==> src/rtl/change_dispense_ctrl.sv <==
// Change dispense sequencer: converts a cent amount into single-coin eject
// commands, choosing coins greedily from the hoppers that can still supply.
//
// state  | meaning
// IDLE   | waiting for a change request, req_ready high
// SELECT | choose the next coin from remaining amount and hopper status
// ISSUE  | eject command pending until the ejector takes it
// DONE   | one-cycle completion pulse, short valid
module change_dispense_ctrl #(
  parameter int MAX_CENTS = 12775,
  parameter int CNT_W     = 9
) (
  input  logic             clk,
  input  logic             rst_n,
  input  logic             req_valid,
  output logic             req_ready,
  input  logic [31:0]      req_amount,
  input  logic [3:0]       hopper_empty,
  output logic             coin_valid,
  input  logic             coin_ready,
  output logic [1:0]       coin_type,
  output logic [CNT_W-1:0] quarters,
  output logic [CNT_W-1:0] dimes,
  output logic [CNT_W-1:0] nickels,
  output logic [CNT_W-1:0] pennies,
  output logic [31:0]      remaining,
  output logic             busy,
  output logic             done,
  output logic             short,
  output logic             err
);

  typedef enum logic [1:0] {
    ST_IDLE   = 2'd0,
    ST_SELECT = 2'd1,
    ST_ISSUE  = 2'd2,
    ST_DONE   = 2'd3
  } state_t;

  localparam logic [31:0]      MAX_AMT = 32'(MAX_CENTS);
  localparam logic [CNT_W-1:0] CNT_SAT = '1;

  state_t state, state_nxt;

  logic [CNT_W-1:0] cnt [4];
  logic [31:0]      rem;
  logic [1:0]       type_q;
  logic             short_q;
  logic             err_q;

  logic             accept;
  logic             reject;
  logic             start;
  logic             coin_fire;
  logic [3:0]       eligible;
  logic             pick_ok;
  logic [1:0]       pick_type;

  function automatic logic [31:0] coin_value(input logic [1:0] t);
    case (t)
      2'd0:    return 32'd25;
      2'd1:    return 32'd10;
      2'd2:    return 32'd5;
      default: return 32'd1;
    endcase
  endfunction

  // Index order is also value order, so the lowest eligible index is the
  // largest coin that fits.
  always_comb begin
    eligible  = '0;
    pick_type = 2'd3;
    for (int i = 0; i < 4; i++) begin
      eligible[i] = (coin_value(2'(i)) <= rem) && !hopper_empty[i] && (cnt[i] != CNT_SAT);
    end
    for (int i = 3; i >= 0; i--) begin
      if (eligible[i]) pick_type = 2'(i);
    end
    pick_ok = |eligible;
  end

  assign accept    = req_valid && (state == ST_IDLE);
  assign reject    = accept && (req_amount > MAX_AMT);
  assign start     = accept && !reject;
  assign coin_fire = (state == ST_ISSUE) && coin_ready;

  always_ff @(posedge clk or negedge rst_n) begin
    if (!rst_n) state <= ST_IDLE;
    else        state <= state_nxt;
  end

  always_comb begin
    state_nxt  = state;
    req_ready  = 1'b0;
    busy       = 1'b1;
    coin_valid = 1'b0;
    done       = 1'b0;
    case (state)
      ST_IDLE: begin
        req_ready = 1'b1;
        busy      = 1'b0;
        if (start) state_nxt = ST_SELECT;
      end
      ST_SELECT: begin
        if (rem != 32'd0 && pick_ok) state_nxt = ST_ISSUE;
        else                          state_nxt = ST_DONE;
      end
      ST_ISSUE: begin
        coin_valid = 1'b1;
        if (coin_ready) state_nxt = ST_SELECT;
      end
      ST_DONE: begin
        done      = 1'b1;
        state_nxt = ST_IDLE;
      end
      default: state_nxt = ST_IDLE;
    endcase
  end

  always_ff @(posedge clk or negedge rst_n) begin
    if (!rst_n) begin
      rem     <= '0;
      type_q  <= '0;
      short_q <= 1'b0;
      err_q   <= 1'b0;
      for (int i = 0; i < 4; i++) cnt[i] <= '0;
    end else begin
      err_q <= reject;
      if (start) begin
        rem     <= req_amount;
        short_q <= 1'b0;
        for (int i = 0; i < 4; i++) cnt[i] <= '0;
      end
      if (state == ST_SELECT && rem != 32'd0) begin
        if (pick_ok) type_q  <= pick_type;
        else         short_q <= 1'b1;
      end
      // value <= rem was guaranteed when type_q was chosen, so no underflow
      if (coin_fire) begin
        rem         <= rem - coin_value(type_q);
        cnt[type_q] <= cnt[type_q] + CNT_W'(1);
      end
    end
  end

  assign coin_type = type_q;
  assign quarters  = cnt[0];
  assign dimes     = cnt[1];
  assign nickels   = cnt[2];
  assign pennies   = cnt[3];
  assign remaining = rem;
  assign short     = short_q;
  assign err       = err_q;

endmodule

==> config.mk <==
export PLATFORM = ihp-sg13g2
export DESIGN_NAME = change_dispense_ctrl
export DESIGN_NICKNAME = d
export VERILOG_FILES = /design/src/rtl/change_dispense_ctrl.sv
export SDC_FILE = /design/constraint.sdc
export NUM_CORES = 1
export LEC_CHECK = 0
export BUFFER_PORTS_ARGS = -buffer_cell sg13g2_buf_4
export CAP_MARGIN = 10
export CORE_ASPECT_RATIO = 2
export CORE_UTILIZATION = 45
export DETAILED_ROUTE_END_ITERATION = 10
export GPL_TIMING_DRIVEN = 0
export PLACE_DENSITY = 0.69
export RECOVER_POWER = 25
export SYNTH_ARGS = -nofsm -noshare
export SYNTH_HDL_FRONTEND = slang
export SYNTH_SLANG_ARGS = --single-unit
==> constraint.sdc <==
create_clock -name clk -period 3.4 [get_ports clk]
set_input_delay 0.17 -clock clk [delete_from_list [all_inputs] [get_ports clk]]
set_output_delay 0.17 -clock clk [all_outputs]
set_load 0.01 [all_outputs]
## After elaboration in Yosys (flattened, before gate mapping)

Cells that the tools add are included.

- $add $sub $neg: 2
- Bitwise operators: 1
- Eq/ne operators: 11
- Reductions and logical operators: 27
- Multiplexer cells: 26
- Magnitude comparators: 7

Operators by type and width:

| kind | number |
|---|---|
| 32-bit 2-to-1 mux | 3 |
| 36-bit 2-to-1 mux | 2 |
| 36-bit bitwise mux | 1 |
| 9-bit inequality test (second input constant) | 4 |
| 32-bit by 14-bit greater-than comparator with 1-bit output (second input constant) | 1 |
| 1-bit by 32-bit less-or-equal comparator with 1-bit output (first input constant) | 1 |
| 3-bit by 32-bit less-or-equal comparator with 1-bit output (first input constant) | 1 |
| 4-bit by 32-bit less-or-equal comparator with 1-bit output (first input constant) | 1 |
| 5-bit by 32-bit less-or-equal comparator with 1-bit output (first input constant) | 1 |
| 32-bit nonzero test | 1 |
| 32-bit subtractor | 1 |
| 9-bit 2-to-1 mux | 3 |
| 9-bit binary-select mux with 2-bit select | 1 |
| 9-bit demux with 2-bit select | 1 |
| 1-bit logical AND | 15 |
| 5-bit one-hot mux with 3 select lines | 1 |
| 9-bit by 1-bit adder with 9-bit output (second input constant) | 1 |
| 1-bit 2-to-1 mux | 9 |
| 2-bit 2-to-1 mux | 4 |
| 2-bit one-hot mux with 4 select lines | 1 |
| 2-bit == test (second input constant) | 3 |
| 1-bit zero test | 5 |
| 2-bit by 1-bit == test with 1-bit output (second input constant) | 2 |
| 2-bit zero test | 2 |
| other kinds (7) | 9 |

- Output and inout port bits: 76
- Flip-flop bits (word level): 74
- Logic and storage cells: 83

## Depth between registers and ports, before layout

Gate-level depths: netlist (run 1).

- Depth in word-level cells: 8
- Mapped depth: 9
- Depth with buffers taken out: 6

## Least setup slack after synthesis (run 1)

OpenSTA, ideal clock, no wires.

- Path type: register -> register
- Start: reg type_q[0], in the netlist coin_type[0]
- End: reg cnt, in the netlist dimes[8]
- Slack: 1888 ps
- Cell stages (with the launch flop): 9
- Buffers on the path: 2
- Required time: 3278 ps
- Library setup time: 122 ps
- Arrival time: 1390 ps
- Cell sequence: dfrbpq_1 buf_8 mux4_1 buf_4 nand3_1 nor3_1 nand2_2 nor3_1 mux2_1

- Word-level cells in the longest chain between the ends: 7
- Elaborated cells between the ends (all ways): 12
- Classes of those cells: add/sub: 1; order compare: 2; mux: 7; bitwise: 1; reduce/logical: 1

RTL lines:

| element | RTL line | source |
|---|---|---|
| start: declaration | 47 | `logic [1:0] type_q;` |
| start signal: assignment | 135 | `if (pick_ok) type_q <= pick_type;` |
| 2-bit inverter with 3-bit output (not written as such) (*) | 141 | `cnt[type_q] <= cnt[type_q] + CNT_W'(1);` |
| 9-bit binary-select mux with 2-bit select (tied with other cells) | 141 |  |
| 9-bit 2-to-1 mux (not written as such) or 1-bit logical AND (tied branches) | 141 |  |
| 9-bit 2-to-1 mux (not written as such) | 141 |  |
| 9-bit by 1-bit adder with 9-bit output or 9-bit demux with 2-bit select (tied branches) | 141 |  |
| 36-bit bitwise mux (*) | 141 |  |
| 36-bit 2-to-1 mux (*) | 139 | `if (coin_fire) begin` |
| end signal: indexed assignment | 141 |  |
| end: declaration | 45 | `logic [CNT_W-1:0] cnt [4];` |

Every way passes the cells marked *; elsewhere a longest branch is shown, timed or not. The select of a mux whose other input is x is not followed.
A chain may end at the register's enable or synchronous reset.

## Final worst setup path (run 1)

- Start: reg type_q[0], in the netlist coin_type[0]
- End: reg cnt, in the netlist quarters[8]

Same word-level chain as after synthesis.

==> run metrics, run 1 <==
Antenna Cells=0; Ys Warns=1; critical path class=flip-flop to flip-flop; CTS Root Buffer Type=buf_8; endpoint class of the critical path=flip-flop; final period utilization=0.680; vias=4,899; final setup violation count=0; Num CTS Buffers=17; routed length on Metal3=8710 um; relative slew slack=0.847; Synth top area share=0.443; post-synth net total=574; worst slew pin tran=0.385 ns; CTS tree=built; Tot GR Track Use=0.113; vias in the first global route=4,590; post-synthesis sequential element count=74; DRT antenna net count=0; Max VDD drop=0.00451 V; cell area after layout=0.0109 mm2; area of the core=0.0180 mm2; drt first pass iters=5; Metal2 Wirelength=13,300 um; Slew Limit Fails=0; CTS sink cnt=74; first-pass GRT wire length=35,400 um; post-synthesis sequential area ratio=0.443; Clock Latency Late Sink=0.30 ns; failing checks=max-fanout violations; die area=0.0294 mm2; Post-DP HPWL=19,700 um; pins over their fanout limit=1; largest area contributor in the netlist=dfrbpq_1; Ports=116; Worst Path Required=3.58 ns; top cells by area, synth=dfrbpq_1, o21ai_1, nand3_1, nor2_1, nand2_1; clk_skew=0.00380 ns; minimum clock period after layout=2.31 ns; Netlist cell types=33; largest net degree at the start of global routing=17; initial core utilization=0.456; initial DRC count=367; global route overflow=0; run status=finished with violations; Routed WL per cell=33.6 um; leakage power=524 nW; CP arrival=2.49 ns; Post-synth top flop=dfrbpq_1; crit path max fanout=8; DIE WIDTH=130 um; fraction of layout cells with a size suffix above 1=0.183; vias per inst=6.90; max_cap viols=0; Die Height=226 um; dpl cell area=0.0101 mm2; Mapped Area=0.00818 mm2; Rows=50; CTS H-tree lvls=4; RSZ-0062 raised after global routing=no; detailed-route DRC error count=0; PD cells=313 mW/mm2; Tapcell Cnt=0; mean post-synth cell area=15.3 um2; routed wire length=23,800 um; antenna violations before repair=0; CTS resizes=0; Mapped Cells=534; Metal4 wire len=1790 um; Peak Freq=433 MHz; setup bufs post-CTS=0; Top Layer Used=Metal4; Clock transition at path regs=0.03 ns; hold_buf cts=0; Worst setup SP type=flip-flop; Place WS=1.14 ns; Nets=746; Hold WC Path Type=input pin to flip-flop; PnR worst setup slack=1.09 ns; Layout area overhead=32.6%; Final TNS setup=0 ns; final hold violations=0; port bufs=115; gpl congestion=0.542; maximum root-to-sink buffer count=2
-- worst paths after layout --
check	depth (start not counted)	end	start	slack [ns]
worst max-delay path	9	quarters[8]	coin_type[0]	1.09
worst max register to register	9	quarters[8]	coin_type[0]	1.09
worst min-delay path	3	err	req_valid	0.04
max in group asynchronous	6	dimes[7]	rst_n	2.18
min in group asynchronous	3	remaining[25]	rst_n	0.52
worst min register to register	2	remaining[14]	remaining[14]	0.33
-- final cells by class --
cell class	count	area, um2
Buffer	38	318
Clock buffer	17	749
Clock inverter	6	32.7
Fill cell	950	7110
Inverter	20	109
Multi-Input combinational cell	402	4130
Sequential cell	74	3630
Timing Repair Buffer	153	1890
-- flip-flops by register name, indices dropped and copies added, names as in the netlist --
register and cells:
short 1, err 1, state 2, coin_type 2, dimes 9, quarters 9, nickels 9, remaining 32
pennies 9
-- per-layer routing --
metal | track usage | vias up
Metal1 | - | 2335
Metal2 | 0.330 | 2311
Metal3 | 0.138 | 253
Metal4 | 0.0107 | 0
Metal5 | 0 | -
-- power by group --
| group | internal [mW] | switching, mW |
|---|---|---|
| sequential | 1.35 | 0.100 |
| clock | 0.709 | 0.307 |
| combinational | 0.424 | 0.508 |
| total | 2.48 | 0.916 |
-- cell usage in the layout (no fill, tap or decap), types with 2 or more instances in the layout --
master	synthesis	layout
nor2b_1	5	5
nor4_1	14	14
xnor2_1	4	4
and4_1	3	3
buf_2	6	6
buf_16	0	16
dlygate4sd2_1	0	7
nand2_1	40	40
nand2b_1	11	11
o21ai_1	68	68
buf_1	29	75
or3_1	8	8
and2_1	16	16
a221oi_1	4	4
or2_1	8	8
or4_1	7	7
mux2_1	13	13
a21oi_1	18	18
inv_1	20	26
nor4_2	2	2
a21o_1	12	12
nor3_1	25	25
xor2_1	3	3
dfrbpq_1	74	74
and3_1	7	7
a22oi_1	9	9
buf_4	2	102
nor2_1	45	45
mux4_1	7	7
buf_8	1	2
nand4_1	10	10
nand3_1	56	56
nand3b_1	5	5
-- Yosys cell counts, drive strengths merged, types with 11 or more instances --
cell type,n
nor3,25
a21oi,18
dfrbpq,74
mux2,13
a21o,12
nand2b,11
o21ai,68
nor4,16
nand3,56
nor2,46
and2,16
buf,38
inv,20
nand2,41
-- cells by family after synthesis --
group / synth area share
and+or+nand+nor: 0.298
AOI/OAI and AO/OA: 0.133
DFF: 0.443
buffers and inverters: 0.0521
muxes: 0.0614
xor gates and xnor gates: 0.0124
-- stage by stage --
stage               utilization  std cells  hold slack [ns]  power (mW)
floorplan                     -        534            0.267        1.98
global route              0.604        710           0.0228        3.54
finish                    0.604        710           0.0450        3.40
CTS                       0.607        710           0.0271        3.42
detailed placement        0.564        687            0.320        2.40
global placement          0.549        649            0.304        2.35
-- worst max-delay path: stages, from the launching register on --
cell,delay [ns]
dfrbpq_1,0.25
buf_8,0.12
buf_1,0.29
mux4_1,0.25
buf_4,0.12
nand3_1,0.25
nor3_1,0.25
nand2_2,0.14
nor3_1,0.30
mux2_1,0.23
(Power assumes the default switching activity.)
==> inputs of run 2 (changes only) <==
==> constraint.sdc (replaced) <==
create_clock -name clk -period 2.3 [get_ports clk]
set_input_delay 0.115 -clock clk [delete_from_list [all_inputs] [get_ports clk]]
set_output_delay 0.115 -clock clk [all_outputs]
set_load 0.01 [all_outputs]
==> run 2 against run 1 <==
The run still ends with max-fanout violations unresolved; die area unchanged; sequential power up 48%; non-clock buffer count up 3; final area up 0.40%; first-iteration DRC count up 0.27%; via count up 0.41%; register-to-register slack worse by 0.93 ns.
==> run metrics, run 2 (same netlist as run 1, synthesis figures left out) <==
Tapcell Cnt=0; fraction of layout cells with a size suffix above 1=0.184; final period utilization=0.933; global route overflow=0; detailed-route DRC error count=0; Reg-to-Reg End=quarters[8]; leakage power=522 nW; Ports=116; CTS Root Buffer Type=buf_8; final hold violations=0; Routed WL per cell=33.4 um; run status=finished with violations; PD cells=461 mW/mm2; Worst setup SP type=flip-flop; vias in the first global route=4,599; initial DRC count=368; Final TNS setup=0 ns; antenna violations before repair=0; CTS sink cnt=74; Num CTS Buffers=17; CTS H-tree lvls=4; RSZ-0062 raised after global routing=no; minimum clock period after layout=2.14 ns; Die Height=226 um; Tot GR Track Use=0.113; CTS tree=built; Post-DP HPWL=19,700 um; Slew Limit Fails=0; die area=0.0294 mm2; relative slew slack=0.845; CP arrival=2.32 ns; area of the core=0.0180 mm2; R2R depth=9; pins over their fanout limit=1; Worst Path Required=2.48 ns; Layout area overhead=33.1%; clk_skew=0.00355 ns; Clock transition at path regs=0.03 ns; vias=4,919; port bufs=115; Antenna Cells=0; failing checks=max-fanout violations; worst slew pin tran=0.389 ns; max FFs per register=32; Hold EP=remaining[10]; crit path max fanout=8; Peak Freq=466 MHz; first-pass GRT wire length=35,500 um; initial core utilization=0.456; most frequent cells in the layout=buf_4, buf_1, dfrbpq_1; final setup violation count=0; setup bufs post-CTS=0; gpl congestion=0.542; drt first pass iters=5; commonest non-fill, non-tap cell in the layout=buf_4; endpoint class of the critical path=flip-flop; Max VDD drop=0.00667 V; DRT antenna net count=0; worst hold path startpoint=req_amount[10]; R2R Setup Slk=0.16 ns; Rows=50; Worst Hold Depth=3; hold_ws=0.0242 ns; DIE WIDTH=130 um; routed wire length=23,800 um; Reg2Reg Launch Point=coin_type[0]; maximum root-to-sink buffer count=2; vias per inst=6.90; Nets=749; largest net degree at the start of global routing=17; Clock Latency Late Sink=0.30 ns; critical path class=flip-flop to flip-flop; Hold WC Path Type=input pin to flip-flop; max_cap viols=0
==> run 2: cell types whose count changed in the layout (fill, tap and decap cells not counted) <==
cell,before,now
dlygate4sd2_1,7,6
buf_2,6,7
dlygate4sd3_1,0,3
==> run 2: how the worst max path moves through the flow <==
stage                       startpoint     endpoint  slack, ns
after floorplan           coin_type[0]     dimes[8]       0.79
after global placement    coin_type[0]  quarters[8]       0.40
after detailed placement  coin_type[0]  quarters[8]       0.04
after CTS                 coin_type[0]  quarters[8]       0.04
after global routing      coin_type[0]  quarters[8]       0.06
final                     coin_type[0]  quarters[8]       0.16
==> run 2: stage by stage <==
step	total power, mW	area [um2]	std cells	setup slack [ns]	util
6_report	5.02	10900	713	0.155	0.607
5_1_grt	5.24	10900	713	0.0600	0.607
4_1_cts	5.06	11000	713	0.0432	0.610
3_5_place_dp	3.55	10100	687	0.0444	0.564
3_3_place_gp	3.47	9850	649	0.404	0.549
2_1_floorplan	2.93	8180	534	0.788	-
==> run 2: routing by layer <==
layer / share of wire / GRT usage / wire [um] / vias up
Metal5: 0.0010 / 0 / 25 / -
Metal2: 0.55 / 0.331 / 13100 / 2309
Metal1: - / - / - / 2339
Metal3: 0.36 / 0.138 / 8670 / 265
Metal4: 0.085 / 0.0107 / 2030 / 6
==> run 2: power breakdown <==
part / switching [mW] / internal, mW
Combinational: 0.750 / 0.630
Clock: 0.452 / 1.05
Sequential: 0.146 / 2.00
Total: 1.35 / 3.68
==> run 2: cell type report <==
cell class | instances | area, um2
buffer | 38 | 318
fill | 947 | 7070
sequential | 74 | 3630
clock inverter | 6 | 32.7
timing repair buffer | 156 | 1930
inverter | 20 | 109
clock buffer | 17 | 749
multi-input combinational | 402 | 4130
==> run 2: what timing repair did <==
item                                    in CTS  in global routing
endpoints found under the setup margin       0                  2
gates resized for setup                      0                  1
hold buffers                                 3                  0
endpoints found under the hold margin        3                  0
==> run 2: critical path: stages (launching register included) <==
cell      delay [ns]
dfrbpq_1        0.24
buf_8           0.12
buf_2           0.19
mux4_1          0.21
buf_4           0.12
nand3_1         0.24
nor3_1          0.25
nand2_2         0.14
nor3_1          0.29
mux2_1          0.23
==> inputs of run 3 (changes only) <==
--- a/config.mk
+++ b/config.mk
@@ -8,6 +8,7 @@
 export BUFFER_PORTS_ARGS = -buffer_cell sg13g2_buf_4
 export CAP_MARGIN = 10
 export CORE_ASPECT_RATIO = 2
+export CORE_MARGIN = 20
 export CORE_UTILIZATION = 45
 export DETAILED_ROUTE_END_ITERATION = 10
 export GPL_TIMING_DRIVEN = 0
==> run 3 against run 2 <==
The run still ends with max-fanout violations unresolved; first-iteration DRC count is 10% higher; sequential share of layout area is 0.20 points lower; sequential power hardly changed; maximum frequency is 0.62% higher; highest routed layer unchanged; critical path depth stayed put; final area is 0.62% higher; wire length is 0.50% higher; via count is 0.77% higher; worst hold slack worse by 0.0055 ns.
==> run metrics, run 3 (same netlist as run 1, synthesis figures left out) <==
PD cells=460 mW/mm2; commonest non-fill, non-tap cell in the layout=buf_4; Tot GR Track Use=0.106; worst slew pin tran=0.342 ns; vias=4,957; cell family with most CP delay=simple AND/OR/NAND/NOR gates; failing checks=max-fanout violations; Filler Cell Count=948; final hold violations=0; routed length on Metal3=8610 um; Critical Path Stages=9; Layout area overhead=34.0%; CTS H-tree lvls=4; RSZ-0062 raised after global routing=no; Die Height=231 um; routed wire length=24,000 um; CP peak stage delay=0.28 ns; R2R depth=9; Reg-to-Reg End=quarters[8]; CTS tree=built; Tapcell Cnt=0; vias in the first global route=4,636; fraction of layout cells with a size suffix above 1=0.196; Rows=49; minimum clock period after layout=2.13 ns; worst hold path startpoint=req_amount[10]; area of the core=0.0176 mm2; die area=0.0312 mm2; Hold WC Path Type=input pin to flip-flop; pins over their fanout limit=1; multi-input logic area=0.00413 mm2; R2R Setup Slk=0.17 ns; PnR worst setup slack=0.169 ns; first-pass GRT wire length=35,200 um; run status=finished with violations; port bufs=115; detailed-route DRC error count=0; max FFs per register=32; maximum root-to-sink buffer count=2; Reg2Reg Launch Point=coin_type[0]; DIE WIDTH=135 um; final setup violation count=0; CP arrival=2.31 ns; vias per inst=6.94; relative slew slack=0.864; antenna violations before repair=0; Worst path slowest cell=nor3_1; gpl congestion=0.537; Ports=116; Final TNS setup=0 ns; crit path max fanout=8; setup bufs post-CTS=0; drt first pass iters=5; Slew Limit Fails=0; Num CTS Buffers=17; Critical Path Start=coin_type[0]; crit path cell chain=buf_8, buf_2, mux4_1, buf_4, nand3_1, nor3_1, nand2_2, nor3_1, mux2_1; global route overflow=0; Clock transition at path regs=0.03 ns; Place WS=0.0336 ns; Worst setup SP type=flip-flop; Max VDD drop=0.00612 V; initial DRC count=406; hold_ws=0.0187 ns; Antenna Cells=0; Clock Latency Late Sink=0.30 ns; initial core utilization=0.465; CTS Root Buffer Type=buf_8; most frequent cells in the layout=buf_4, dfrbpq_1, buf_1, o21ai_1, nand3_1; Worst Path Required=2.47 ns; Peak Freq=469 MHz; critical path class=flip-flop to flip-flop; Hold EP=remaining[10]; CTS sink cnt=74; crit-path most repeated cell=nor3_1; Nets=750; leakage power=494 nW; largest net degree at the start of global routing=17; endpoint class of the critical path=flip-flop; DRT antenna net count=0; Metal2 Wirelength=13,500 um; total power=5.04 mW; Post-DP HPWL=19,800 um; Seq. cell area=0.00363 mm2; max_cap viols=0; Metal4 wire len=1800 um; Routed WL per cell=33.6 um; clk_skew=0.0114 ns; Worst Hold Depth=3; final period utilization=0.927; worst path bufs/invs=3
## run 3: cell types whose count changed in the layout (fill, tap and decap cells not counted)
cell	previous run	this run
buf_1	75	68
dlygate4sd3_1	3	4
buf_4	102	111
dlygate4sd2_1	6	4
## run 3: worst max path at each step
| stage | to | slack (ns) |
|---|---|---|
| 6_report | quarters[8] | 0.17 |
| 5_1_grt | quarters[8] | 0.05 |
| 4_1_cts | quarters[8] | 0.001 |
| 3_5_place_dp | quarters[8] | 0.03 |
| 3_3_place_gp | quarters[8] | 0.40 |
| 2_1_floorplan | dimes[8] | 0.79 |
## run 3: metal layers
| metal | vias up | global-route usage | part of all wire |
|---|---|---|---|
| Metal1 | 2340 | - | - |
| Metal3 | 250 | 0.127 | 0.36 |
| Metal4 | 4 | 0.0121 | 0.075 |
| Metal2 | 2363 | 0.303 | 0.56 |
| Metal5 | - | 0 | 0.0015 |
## run 3: worst min-delay path: stages
cell      delay (ns)
buf_4           0.06
nand2_1         0.03
nand3b_1        0.07
## run 3: layout make-up
type	instances	share of cell area
multi-input combinational	402	0.377
timing repair buffer	157	0.182
buffer	38	0.0290
inverter	20	0.00993
clock buffer	17	0.0683
sequential	74	0.331
clock inverter	6	0.00298
## run 3: report_power, final
group          total, mW  switching [mW]  internal (mW)
sequential          2.14           0.147           2.00
combinational       1.40           0.762          0.640
clock               1.50           0.450           1.05
total               5.04            1.36           3.69
## run 3: stage by stage
step,cell area (um2),util,std cells
6_report,11000,0.623,714
5_1_grt,11000,0.623,714
4_1_cts,11000,0.624,714
3_5_place_dp,10100,0.575,687
3_3_place_gp,9850,0.560,649
2_1_floorplan,8180,-,534
## run 3: timing repair
action | in CTS | in global routing
gates resized for setup | 0 | 1
endpoints found under the setup margin | 0 | 1
hold buffers | 4 | 0
hold endpoints to repair | 4 | 0
